===== src/rtl/lcd_spi_write.sv =====
// Serialises 9-bit {dc, payload} words into a mode-0 SPI stream (CS, DC, SCK, MOSI), MSB first.
// States: IDLE wait/latch | SETUP CS low, MSB driven | SHIFT 16 SCK half-periods | DONE wr_done pulse | GAP CS-high idle.
module lcd_spi_write #(
    parameter int HALF_PERIOD = 2,
    parameter int GAP_CYCLES  = 2
) (
    input  logic       sys_clk_50MHz,
    input  logic       sys_rst,
    input  logic       en_write,
    input  logic [8:0] data,
    output logic       wr_done,
    output logic       busy,
    output logic       lcd_cs,
    output logic       lcd_dc,
    output logic       lcd_sck,
    output logic       lcd_mosi
);
    typedef enum logic [2:0] {
        S_IDLE,
        S_SETUP,
        S_SHIFT,
        S_DONE,
        S_GAP
    } state_t;

    localparam int              GW       = $clog2(GAP_CYCLES + 1);
    localparam logic [7:0]      DIV_LAST = 8'(HALF_PERIOD - 1);
    localparam logic [GW-1:0]   GAP_LAST = GW'(GAP_CYCLES - 1);

    state_t        state_q, state_d;
    logic [7:0]    div_q, div_d;
    logic [3:0]    hp_q, hp_d;
    logic [GW-1:0] gap_q, gap_d;
    logic [7:0]    sh_q, sh_d;
    logic          dc_q, dc_d;
    logic          cs_q, cs_d;
    logic          sck_q, sck_d;
    logic          mosi_q, mosi_d;
    logic          wr_done_q, wr_done_d;
    logic          busy_q, busy_d;
    logic [3:0]    hp_adv;
    logic [2:0]    bit_idx;

    // Odd half-periods present the next lower bit; the last one holds bit 0.
    always_comb begin
        hp_adv  = (hp_q == 4'd15) ? 4'd14 : hp_q + 4'd1;
        bit_idx = 3'd7 - hp_adv[3:1];
    end

    always_comb begin
        state_d   = state_q;
        div_d     = div_q;
        hp_d      = hp_q;
        gap_d     = gap_q;
        sh_d      = sh_q;
        dc_d      = dc_q;
        cs_d      = 1'b1;
        sck_d     = 1'b0;
        mosi_d    = mosi_q;
        wr_done_d = 1'b0;
        busy_d    = (state_q != S_IDLE);

        case (state_q)
            S_IDLE: begin
                if (en_write) begin
                    sh_d    = data[7:0];
                    dc_d    = data[8];
                    div_d   = '0;
                    hp_d    = '0;
                    state_d = S_SETUP;
                end
            end
            S_SETUP: begin
                cs_d   = 1'b0;
                mosi_d = sh_q[7];
                if (div_q == DIV_LAST) begin
                    div_d   = '0;
                    state_d = S_SHIFT;
                end else begin
                    div_d = div_q + 8'd1;
                end
            end
            S_SHIFT: begin
                cs_d   = 1'b0;
                sck_d  = ~hp_q[0];
                mosi_d = sh_q[bit_idx];
                if (div_q == DIV_LAST) begin
                    div_d = '0;
                    if (hp_q == 4'd15) begin
                        hp_d    = '0;
                        state_d = S_DONE;
                    end else begin
                        hp_d = hp_q + 4'd1;
                    end
                end else begin
                    div_d = div_q + 8'd1;
                end
            end
            S_DONE: begin
                wr_done_d = 1'b1;
                gap_d     = GAP_LAST;
                state_d   = S_GAP;
            end
            S_GAP: begin
                if (gap_q == '0) begin
                    state_d = S_IDLE;
                end else begin
                    gap_d = gap_q - GW'(1);
                end
            end
            default: state_d = S_IDLE;
        endcase
    end

    always_ff @(posedge sys_clk_50MHz) begin
        if (sys_rst) begin
            state_q   <= S_IDLE;
            div_q     <= '0;
            hp_q      <= '0;
            gap_q     <= '0;
            sh_q      <= '0;
            dc_q      <= 1'b0;
            cs_q      <= 1'b1;
            sck_q     <= 1'b0;
            mosi_q    <= 1'b0;
            wr_done_q <= 1'b0;
            busy_q    <= 1'b0;
        end else begin
            state_q   <= state_d;
            div_q     <= div_d;
            hp_q      <= hp_d;
            gap_q     <= gap_d;
            sh_q      <= sh_d;
            dc_q      <= dc_d;
            cs_q      <= cs_d;
            sck_q     <= sck_d;
            mosi_q    <= mosi_d;
            wr_done_q <= wr_done_d;
            busy_q    <= busy_d;
        end
    end

    assign wr_done  = wr_done_q;
    assign busy     = busy_q;
    assign lcd_cs   = cs_q;
    assign lcd_dc   = dc_q;
    assign lcd_sck  = sck_q;
    assign lcd_mosi = mosi_q;
endmodule


===== config.mk =====
export PLATFORM = asap7
export DESIGN_NAME = lcd_spi_write
export DESIGN_NICKNAME = d
export VERILOG_FILES = /design/src/rtl/lcd_spi_write.sv
export SDC_FILE = /design/constraint.sdc
export NUM_CORES = 1
export LEC_CHECK = 0
export BUFFER_PORTS_ARGS = -buffer_cell BUFx2_ASAP7_75t_R
export CAP_MARGIN = 20
export CORE_MARGIN = 1
export CORE_UTILIZATION = 35
export CORNER = TC
export CTS_BUF_LIST = BUFx16f_ASAP7_75t_R
export DETAILED_ROUTE_END_ITERATION = 8
export PLACE_DENSITY = 0.55
export SYNTH_ARGS = -nofsm -noshare
export SYNTH_HDL_FRONTEND = slang
export SYNTH_SLANG_ARGS = --single-unit
export TNS_END_PERCENT = 5

===== constraint.sdc =====
# times in ps, capacitances in fF
create_clock -name sys_clk_50MHz -period 350 [get_ports sys_clk_50MHz]
set_clock_uncertainty 15 [all_clocks]
set_input_delay 35 -clock sys_clk_50MHz [delete_from_list [all_inputs] [get_ports sys_clk_50MHz]]
set_output_delay 35 -clock sys_clk_50MHz [all_outputs]
set_load 1 [all_outputs]

==> run summary, run 1 <==
Pin count of the biggest net entering global routing: 17
Worst Path Arrival: 319 ps
Hold path depth: 2
Synth warn: 1
Critical register-to-register path startpoint: state_q[1]
Core area: 66.5 um2
Total GRT Usage: 5.01%
Largest area contributor in the netlist: DFFHQNx1
Nets: 225
Yosys cell types: 28
Area of the multi-input gates: 13.1 um2
CP bufs+invs: 0
Iter 0 DRT Violations: 15
Xor-xnor portion of the synthesized cell area: 2.00%
Design area: 28.4 um2
1st-pass router iterations: 4
Ant diodes: 0
Cells along the critical path: OA21x2 -> OAI21x1 -> OR5x1 -> OR4x1 -> XOR2x2 -> AND2x4
PwrDens: 16,900 nW/um2
H-tree depth: 2
Die X: 10.3 um
Clk buf depth: 2
Hold crit path type: in2reg
Fin crit share: 87.7%
Status: complete, no violations
Worst-margin pin slew: 101 ps
Hold EP: div_q[0]
Syn avg cell area: 0.124 um2
DP Wirelength: 310 um
Drt drc: 0
CTS Buf Count: 5
R2r setup slk: 43 ps
Register bit total from synthesis: 31
Reg2reg end: div_q[7]
Final Worst Setup Slack: 43.0 ps
Num Clock Sinks: 31
Most frequent cell after synthesis: DFFHQNx1
Max FO, Critical Path: 5
FMAX: 3260 MHz
Hold Startpoint: sys_rst
Final TNS setup: 0 ps
Share of cells above drive strength 1: 33.6%
Die Ht: 10.3 um
Post-synthesis adder-cell area fraction: 0%
Async set or reset register ratio after synthesis: 0%
Final hold violations: 0
Fillers: 354
First-pass GRT wire length: 697 um
Full die area: 106 um2
WHS: 13.1 ps
WP data required: 362 ps
GRT overflow: 0
Area Growth Syn to Fin: 18.3%
Post-route ant nets: 0
Reg2Reg Depth: 6
Avg WL per Cell: 1.51 um
Compound-cell area share of the yosys netlist: 25.7%
Number of global-route vias before repair: 1,567
Total of max-cap violations: 0
Worst slack, placed: 44.4 ps
Initial Util: 36.1%
TritonCTS clock tree: done
Slew HR: 68.3%
Syn Inst Count: 193
DR vias/cell: 6.19
Synth top area share: 37.6%
Core Util, Final: 42.7%
Routed WL: 415 um
Clock Latency Late Sink: 40 ps
Area of placed instances: 26.7 um2
Maximum VDD drop: 0.00391 V
Worst path max stage delay: 66 ps
Post_cts resized: 0
RePlAce Congestion: 0.546
Clock root cell: BUFx16f
Sequential share of the synthesized area: 37.6%
Critical path's top delay family: simple AND/OR/NAND/NOR gates
Main combinational cell family by area after synthesis: simple AND/OR/NAND/NOR gates
Simple-gate area share of the yosys netlist: 26.8%
Mapped Nets: 205
Period minus WS final: 307 ps
Ys flop type: DFFHQNx1
Fin. max-slew vios: 0
Mapped Area: 24.0 um2
Sequential Area: 9.04 um2
Synth area leaders: DFFHQNx1 (38%), OA211x2 (7.8%), NAND2x1 (5.8%)
Finish-stage setup viols: 0
Via count: 1,695
# IOs: 18
Startpoint types: register
RSZ-0062 raised after global routing: false
Clk slew on worst S/H paths: 9 ps
Pleak: 25.6 nW
IO buf count: 17
Hold_buf cts: 0
Synth cell count leaders: DFFHQNx1 (31), INVx1 (22), NAND2x1 (16), OA211x2 (16), OR3x1 (14)
CP endpoint kind: register
CP max stage cell: OR5x1
Post CTS Setup Buffer Count: 0
Crit Path Class: reg2reg
Rows: 30
[per-stage QoR]
step / total power, W / std cells
CTS: 0.000484 / 274
global placement: 0.000339 / 266
finish: 0.000480 / 274
global route: 0.000497 / 274
detailed placement: 0.000338 / 266
floorplan: 0.000317 / 193
[worst register-to-register path: stages (launching register included)]
cell and delay [ps]:
DFFHQNx1 65, OA21x2 31, OAI21x1 14, OR5x1 66, OR4x1 49, XOR2x2 37
AND2x4 18
[worst max-delay path by stage]
stage | start | slack [ps] | cells after the start | endpoint
6_report | state_q[1] | 43 | 6 | div_q[7]
5_1_grt | state_q[1] | 36 | 6 | div_q[7]
4_1_cts | state_q[1] | 45 | 6 | div_q[7]
3_3_place_gp | state_q[1] | 46 | 6 | div_q[7]
3_5_place_dp | state_q[1] | 44 | 6 | div_q[7]
2_1_floorplan | state_q[0] | 48 | 7 | div_q[7]
[per-layer routing]
layer	global-route usage (%)	vias up	wire [um]
M6	0	0	0
M3	8.94	71	186
M7	0	-	0
M4	1.65	22	24
M5	2.41	0	21
M1	-	716	-
M2	11.6	886	182
[placed cells by master, fill, tap and decap left out, drive strengths merged]
cell    count
DFFHQN     31
BUF        28
INV        26
NAND2      16
OA211      16
OR3        14
AO21       12
AND2       12
AND3       11
OA21        7
AOI21       6
NOR2        6
OAI21       5
OR4         4
XOR2        3
AND4        3
OR2         3
AO32        3
AO221       2
OR5         1
AND5        1
AOI221      1
AOI22       1
OA22        1
AO22        1
[power by group]
part | switching, W | internal [W]
Clock | 0.0000454 | 0.000100
Combinational | 0.0000860 | 0.0000877
Sequential | 0.0000183 | 0.000143
[registers in the layout, summed over array words and instances, names as in the netlist]
name	count
state_q	3
wr_done	1
gap_q	2
lcd_dc	1
busy	1
lcd_sck	1
sh_q	8
div_q	8
lcd_mosi	1
lcd_cs	1
hp_q	4
[logic make-up (layout without fill, tap and decap cells)]
kind of cell,count (synthesis),in the layout
AOI/OAI and AO/OA,55,55
xor gates and xnor gates,3,3
buffers and inverters,33,54
DFF,31,31
and+or+nand+nor,71,71
[layout make-up]
type / count / share of cell area [%]
multi-input cells: 129 / 46.1
repair buffers: 23 / 6.21
well taps: 60 / 6.16
flip-flops and latches: 31 / 31.8
inverters: 23 / 3.59
clock inverters: 3 / 0.513
clock buffers: 5 / 5.64
(Power assumes the default switching activity.)
==> run 2, diff against run 1 <==
- CELL_PAD_IN_SITES_DETAIL_PLACEMENT: default -> 1
- CELL_PAD_IN_SITES_GLOBAL_PLACEMENT: default -> 1
- PLACE_DENSITY: 0.55 -> 0.65
==> run summary, run 2 (synthesis gave the netlist of run 1 again) <==
Post CTS Setup Buffer Count: 0 (unchanged)
WP data required: 362 ps (about the same)
Crit Path Class: reg2reg (unchanged)
First-pass GRT wire length: 775 um (was 697 um)
Clock Latency Late Sink: 40 ps (about the same)
Critical register-to-register path startpoint: state_q[1] (unchanged)
Clock root cell: BUFx16f (unchanged)
Die Ht: 10.3 um (unchanged)
Pin count of the biggest net entering global routing: 18 (was 17)
IO buf count: 17 (unchanged)
CP max stage cell: OR5x1 (unchanged)
Core Util, Final: 43.0% (was 42.7%)
Rows: 30 (unchanged)
Num Clock Sinks: 31 (unchanged)
Hold_buf cts: 0 (unchanged)
PwrDens: 17,000 nW/um2 (was 16,900 nW/um2)
Share of cells above drive strength 1: 34.3% (was 33.6%)
Nets: 227 (was 225)
Final TNS setup: 0 ps (unchanged)
Post_cts resized: 0 (unchanged)
DRT M2 WL: 194 um (was 182 um)
Final Power: 0.000487 W (was 0.000480 W)
Fillers: 421 (was 354)
Full die area: 106 um2 (unchanged)
Routed length on M4: 26 um (was 24 um)
Hold crit path type: in2reg (unchanged)
Worst path max stage delay: 65 ps (was 66 ps)
Status: complete, no violations (unchanged)
Hold path depth: 2 (unchanged)
TritonCTS clock tree: done (unchanged)
Hold EP: lcd_dc (was div_q[0])
Reg2Reg Depth: 6 (unchanged)
CP endpoint kind: register (unchanged)
GRT overflow: 0 (unchanged)
Post-route ant nets: 0 (unchanged)
1st-pass router iterations: 4 (unchanged)
Routed WL: 452 um (was 415 um)
Cells along the critical path: OA21x2 -> OAI21x1 -> OR5x1 -> OR4x1 -> XOR2x2 -> AND2x4 (unchanged)
Finish-stage setup viols: 0 (unchanged)
RSZ-0062 raised after global routing: false (unchanged)
Initial Util: 36.1% (unchanged)
Maximum VDD drop: 0.00422 V (was 0.00391 V)
Combinational Power Share: 37.4% (was 36.2%)
Sw Ratio: 31.5% (was 31.2%)
CTS Buf Count: 5 (unchanged)
RePlAce Congestion: 0.501 (was 0.546)
Pleak: 25.9 nW (was 25.6 nW)
Sequential Area: 9.04 um2 (unchanged)
CP bufs+invs: 0 (unchanged)
Drt drc: 0 (unchanged)
Slew HR: 69.4% (was 68.3%)
Hold Startpoint: data[8] (was sys_rst)
Internal Power: 0.000333 W (was 0.000330 W)
Critical path's top delay family: simple AND/OR/NAND/NOR gates (unchanged)
R2r setup slk: 47 ps (was 43 ps)
Clk buf depth: 2 (unchanged)
Final hold violations: 0 (unchanged)
Max FO, Critical Path: 5 (unchanged)
Top Layer Used: M5 (unchanged)
Core area: 66.5 um2 (unchanged)
Area of the multi-input gates: 13.1 um2 (unchanged)
DR vias/cell: 6.33 (was 6.19)
Worst-margin pin slew: 97.9 ps (was 101 ps)
# IOs: 18 (unchanged)
Worst Setup SP: state_q[1] (unchanged)
Sw power: 0.000153 W (was 0.000150 W)
Most frequent cells in the layout: DFFHQNx1 (31), INVx1 (24), BUFx2 (17), NAND2x1 (16), OA211x2 (16) (unchanged)
Commonest non-fill, non-tap cell in the layout: DFFHQNx1 (unchanged)
Fin crit share: 86.6% (was 87.7%)
Die X: 10.3 um (unchanged)
Wire length on M3: 222 um (was 186 um)
Number of global-route vias before repair: 1,696 (was 1,567)
Clk slew on worst S/H paths: 10 ps (was 9 ps)
DP Wirelength: 343 um (was 310 um)
FMAX: 3300 MHz (was 3260 MHz)
Startpoint types: register (unchanged)
Avg WL per Cell: 1.64 um (was 1.51 um)
Ant diodes: 0 (unchanged)
H-tree depth: 2 (unchanged)
Total GRT Usage: 5.49% (was 5.01%)
Fin. max-slew vios: 0 (unchanged)
Reg2reg end: div_q[7] (unchanged)
Worst Path Arrival: 316 ps (was 319 ps)
Regs by FF count: div_q x8, sh_q x8, hp_q x4 (unchanged)
Iter 0 DRT Violations: 44 (was 15)
Flop pwr share: 32.6% (was 33.5%)
Total of max-cap violations: 0 (unchanged)
Clk pwr share: 30.0% (was 30.3%)
Via count: 1,746 (was 1,695)
Area Growth Syn to Fin: 19.0% (was 18.3%)
Period minus WS final: 303 ps (was 307 ps)
==> run 2: power by group through the flow <==
stage          combinational (W)  sequential [W]  clock [W]
6_report                0.000182        0.000159   0.000146
5_1_grt                 0.000192        0.000160   0.000152
4_1_cts                 0.000183        0.000159   0.000148
3_5_place_dp            0.000182        0.000161          0
3_3_place_gp            0.000180        0.000161          0
2_1_floorplan           0.000160        0.000157          0
==> run 2: worst max path at each step <==
stage | to | cells past startpoint
floorplan | div_q[7] | 7
global placement | div_q[7] | 6
detailed placement | div_q[7] | 6
CTS | div_q[7] | 6
global route | div_q[7] | 6
finish | div_q[7] | 6
==> run 2: worst register-to-register path, stage delays in order (launching register included) <==
cell and delay [ps]:
DFFHQNx1 62, OA21x2 30, OAI21x1 14, OR5x1 65, OR4x1 49, XOR2x2 37
AND2x4 18
==> run 2: cell type report <==
| class | instances | share of cell area, % |
|---|---|---|
| tap | 60 | 6.12 |
| timing repair buffer | 25 | 6.78 |
| clock buffer | 5 | 5.61 |
| multi-input combinational | 129 | 45.8 |
| inverter | 23 | 3.57 |
| clock inverter | 3 | 0.510 |
| sequential | 31 | 31.6 |
==> run 2: routing by layer <==
metal  track usage (%)  vias up
M1                   -      720
M2                12.2      959
M3                11.0       53
M4                1.95       14
M7                   0        -
M5                1.52        0
M6                   0        0
==> run 2: per-stage QoR <==
step	instances	worst slack, ps	area (um2)	hold WS [ps]
floorplan	193	48.2	24.0	27.7
global placement	268	50.4	26.8	46.3
detailed placement	268	46.9	26.8	47.5
CTS	276	46.9	28.6	13.4
global route	276	40.9	28.6	12.8
finish	276	46.8	28.6	13.6
==> run 3, diff against run 2 <==
--- a/config.mk
+++ b/config.mk
@@ -15,5 +15,5 @@
 export CTS_BUF_LIST = BUFx16f_ASAP7_75t_R
 export DETAILED_ROUTE_END_ITERATION = 8
-export PLACE_DENSITY = 0.65
+export PLACE_DENSITY = 0.68
 export SYNTH_ARGS = -nofsm -noshare
 export SYNTH_HDL_FRONTEND = slang
==> constraint.sdc (replaced) <==
# times in ps, capacitances in fF
create_clock -name sys_clk_50MHz -period 266 [get_ports sys_clk_50MHz]
set_clock_uncertainty 15 [all_clocks]
set_input_delay 26.6 -clock sys_clk_50MHz [delete_from_list [all_inputs] [get_ports sys_clk_50MHz]]
set_output_delay 26.6 -clock sys_clk_50MHz [all_outputs]
set_load 10 [all_outputs]
==> run summary, run 3 (synthesis gave the netlist of run 1 again) <==
First-pass GRT wire length: 830 um (was 775 um)
Core Util, Final: 46.9% (was 43.0%)
IO buf count: 17 (unchanged)
CP endpoint kind: register (unchanged)
WP data required: 280 ps (was 362 ps)
TritonCTS clock tree: done (unchanged)
Drt drc: 0 (unchanged)
Initial Util: 36.1% (unchanged)
Status: finished, violations left (was complete, no violations)
Reg2reg end: div_q[7] (unchanged)
Die X: 10.3 um (unchanged)
Sw power: 0.000237 W (was 0.000153 W)
Pleak: 30.8 nW (was 25.9 nW)
RSZ-0062 raised after global routing: true (was false)
Hold crit path type: in2reg (unchanged)
Critical register-to-register path startpoint: state_q[1] (unchanged)
Commonest non-fill, non-tap cell in the layout: BUFx3 (was DFFHQNx1)
Core area: 66.5 um2 (unchanged)
Design area: 31.2 um2 (was 28.6 um2)
Slew HR: 80.2% (was 69.4%)
Share of cells above drive strength 1: 42.2% (was 34.3%)
# IOs: 18 (unchanged)
Pin count of the biggest net entering global routing: 16 (was 18)
Worst-margin pin slew: 63.3 ps (was 97.9 ps)
PwrDens: 22,900 nW/um2 (was 17,000 nW/um2)
Startpoint types: register (unchanged)
Nets: 255 (was 227)
Most frequent cells in the layout: BUFx3 (34), DFFHQNx1 (31), INVx1 (23), BUFx2 (17) (was DFFHQNx1 (31), INVx1 (24), BUFx2 (17), NAND2x1 (16), OA211x2 (16))
Avg WL per Cell: 1.58 um (was 1.64 um)
Iter 0 DRT Violations: 42 (was 44)
Final Worst Setup Slack: -15.1 ps (was 46.8 ps)
Via count: 1,803 (was 1,746)
Reg2Reg Depth: 6 (unchanged)
H-tree depth: 2 (unchanged)
DP Wirelength: 364 um (was 343 um)
CTS Buf Count: 5 (unchanged)
Clk buf depth: 2 (unchanged)
Hold EP: state_q[2] (was lcd_dc)
Ant diodes: 0 (unchanged)
Period minus WS final: 281 ps (was 303 ps)
Clk pwr share: 27.1% (was 30.0%)
Area of placed instances: 29.4 um2 (was 26.8 um2)
Finish-stage setup viols: 8 (was 0)
Fin. max-slew vios: 0 (unchanged)
Post-route ant nets: 0 (unchanged)
Sw Ratio: 33.3% (was 31.5%)
Clock root cell: BUFx16f (unchanged)
1st-pass router iterations: 3 (was 4)
Total GRT Usage: 5.95% (was 5.49%)
Routed length on M4: 32 um (was 26 um)
Post CTS Setup Buffer Count: 0 (unchanged)
DRT M2 WL: 222 um (was 194 um)
DR vias/cell: 5.93 (was 6.33)
R2r setup slk: -15 ps (was 47 ps)
Clk slew on worst S/H paths: 10 ps (about the same)
Maximum VDD drop: 0.00553 V (was 0.00422 V)
Regs by FF count: div_q x8, sh_q x8, hp_q x4 (unchanged)
Area Growth Syn to Fin: 29.8% (was 19.0%)
FMAX: 3560 MHz (was 3300 MHz)
Total of max-cap violations: 0 (unchanged)
Hold_buf cts: 0 (unchanged)
Failing checks: setup timing
GRT overflow: 0 (unchanged)
Hold Startpoint: sys_rst (was data[8])
Crit Path Class: reg2reg (unchanged)
Die Ht: 10.3 um (unchanged)
Number of global-route vias before repair: 1,805 (was 1,696)
Combinational Power Share: 43.4% (was 37.4%)
Flop pwr share: 29.4% (was 32.6%)
Wire length on M3: 211 um (was 222 um)
Hold path depth: 2 (unchanged)
Fin crit share: 106% (was 86.6%)
Num Clock Sinks: 31 (unchanged)
RePlAce Congestion: 0.532 (was 0.501)
Max FO, Critical Path: 4 (was 5)
Routed WL: 479 um (was 452 um)
Rows: 30 (unchanged)
Full die area: 106 um2 (unchanged)
Final TNS setup: -65.7 ps (was 0 ps)
Final hold violations: 0 (unchanged)
Internal Power: 0.000476 W (was 0.000333 W)
Clock Latency Late Sink: 40 ps (about the same)
Worst Path Arrival: 295 ps (was 316 ps)
## run 3: stage by stage
step,cells,setup slack [ps],total power (W),hold slack [ps]
global placement,296,-13.1,0.000522,47.3
global route,304,-25.5,0.000738,4.30
finish,304,-15.1,0.000713,4.47
CTS,304,-15.8,0.000718,4.58
detailed placement,296,-15.5,0.000523,47.5
floorplan,193,-25.9,0.000443,19.3
## run 3: per-layer routing
| layer | global-route usage [%] | share of wire, % |
|---|---|---|
| M7 | 0 | 0 |
| M6 | 0 | 0 |
| M5 | 2.06 | 2.7 |
| M4 | 1.95 | 6.7 |
| M3 | 10.4 | 44 |
| M2 | 14.8 | 46 |
## run 3: worst max-delay path by stage
stage,startpoint,to,slack [ps]
2_1_floorplan,state_q[0],div_q[7],-26
3_3_place_gp,state_q[1],div_q[7],-13
3_5_place_dp,state_q[1],div_q[7],-16
4_1_cts,state_q[1],div_q[7],-16
5_1_grt,state_q[0],div_q[7],-25
6_report,state_q[1],div_q[7],-15
## run 3: final cells by class
type	count	area (um2)
fillers	454	35.3
multi-input cells	129	13.1
flip-flops and latches	31	9.04
repair buffers	53	4.51
well taps	60	1.75
clock buffers	5	1.60
inverters	23	1.04
clock inverters	3	0.160
## run 3: timing repair
| item | 4_1_cts | 5_1_grt |
|---|---|---|
| pin swaps | 1 | 2 |
| resized for setup | 1 | 0 |
| endpoints found under the setup margin | 8 | 10 |
## run 3: power by group through the flow
stage	clock network, W	logic (W)	registers, W
4_1_cts	0.000195	0.000312	0.000210
5_1_grt	0.000200	0.000326	0.000213
3_5_place_dp	0	0.000310	0.000213
3_3_place_gp	0	0.000309	0.000213
2_1_floorplan	0	0.000237	0.000206
6_report	0.000193	0.000310	0.000210
## run 3: worst max-delay path: stages, from the launching register on
cell	delay [ps]
DFFHQNx1	64
OA21x2	31
OAI21x1	14
OR5x1	48
OR4x1	45
XOR2x2	36
AND2x4	18
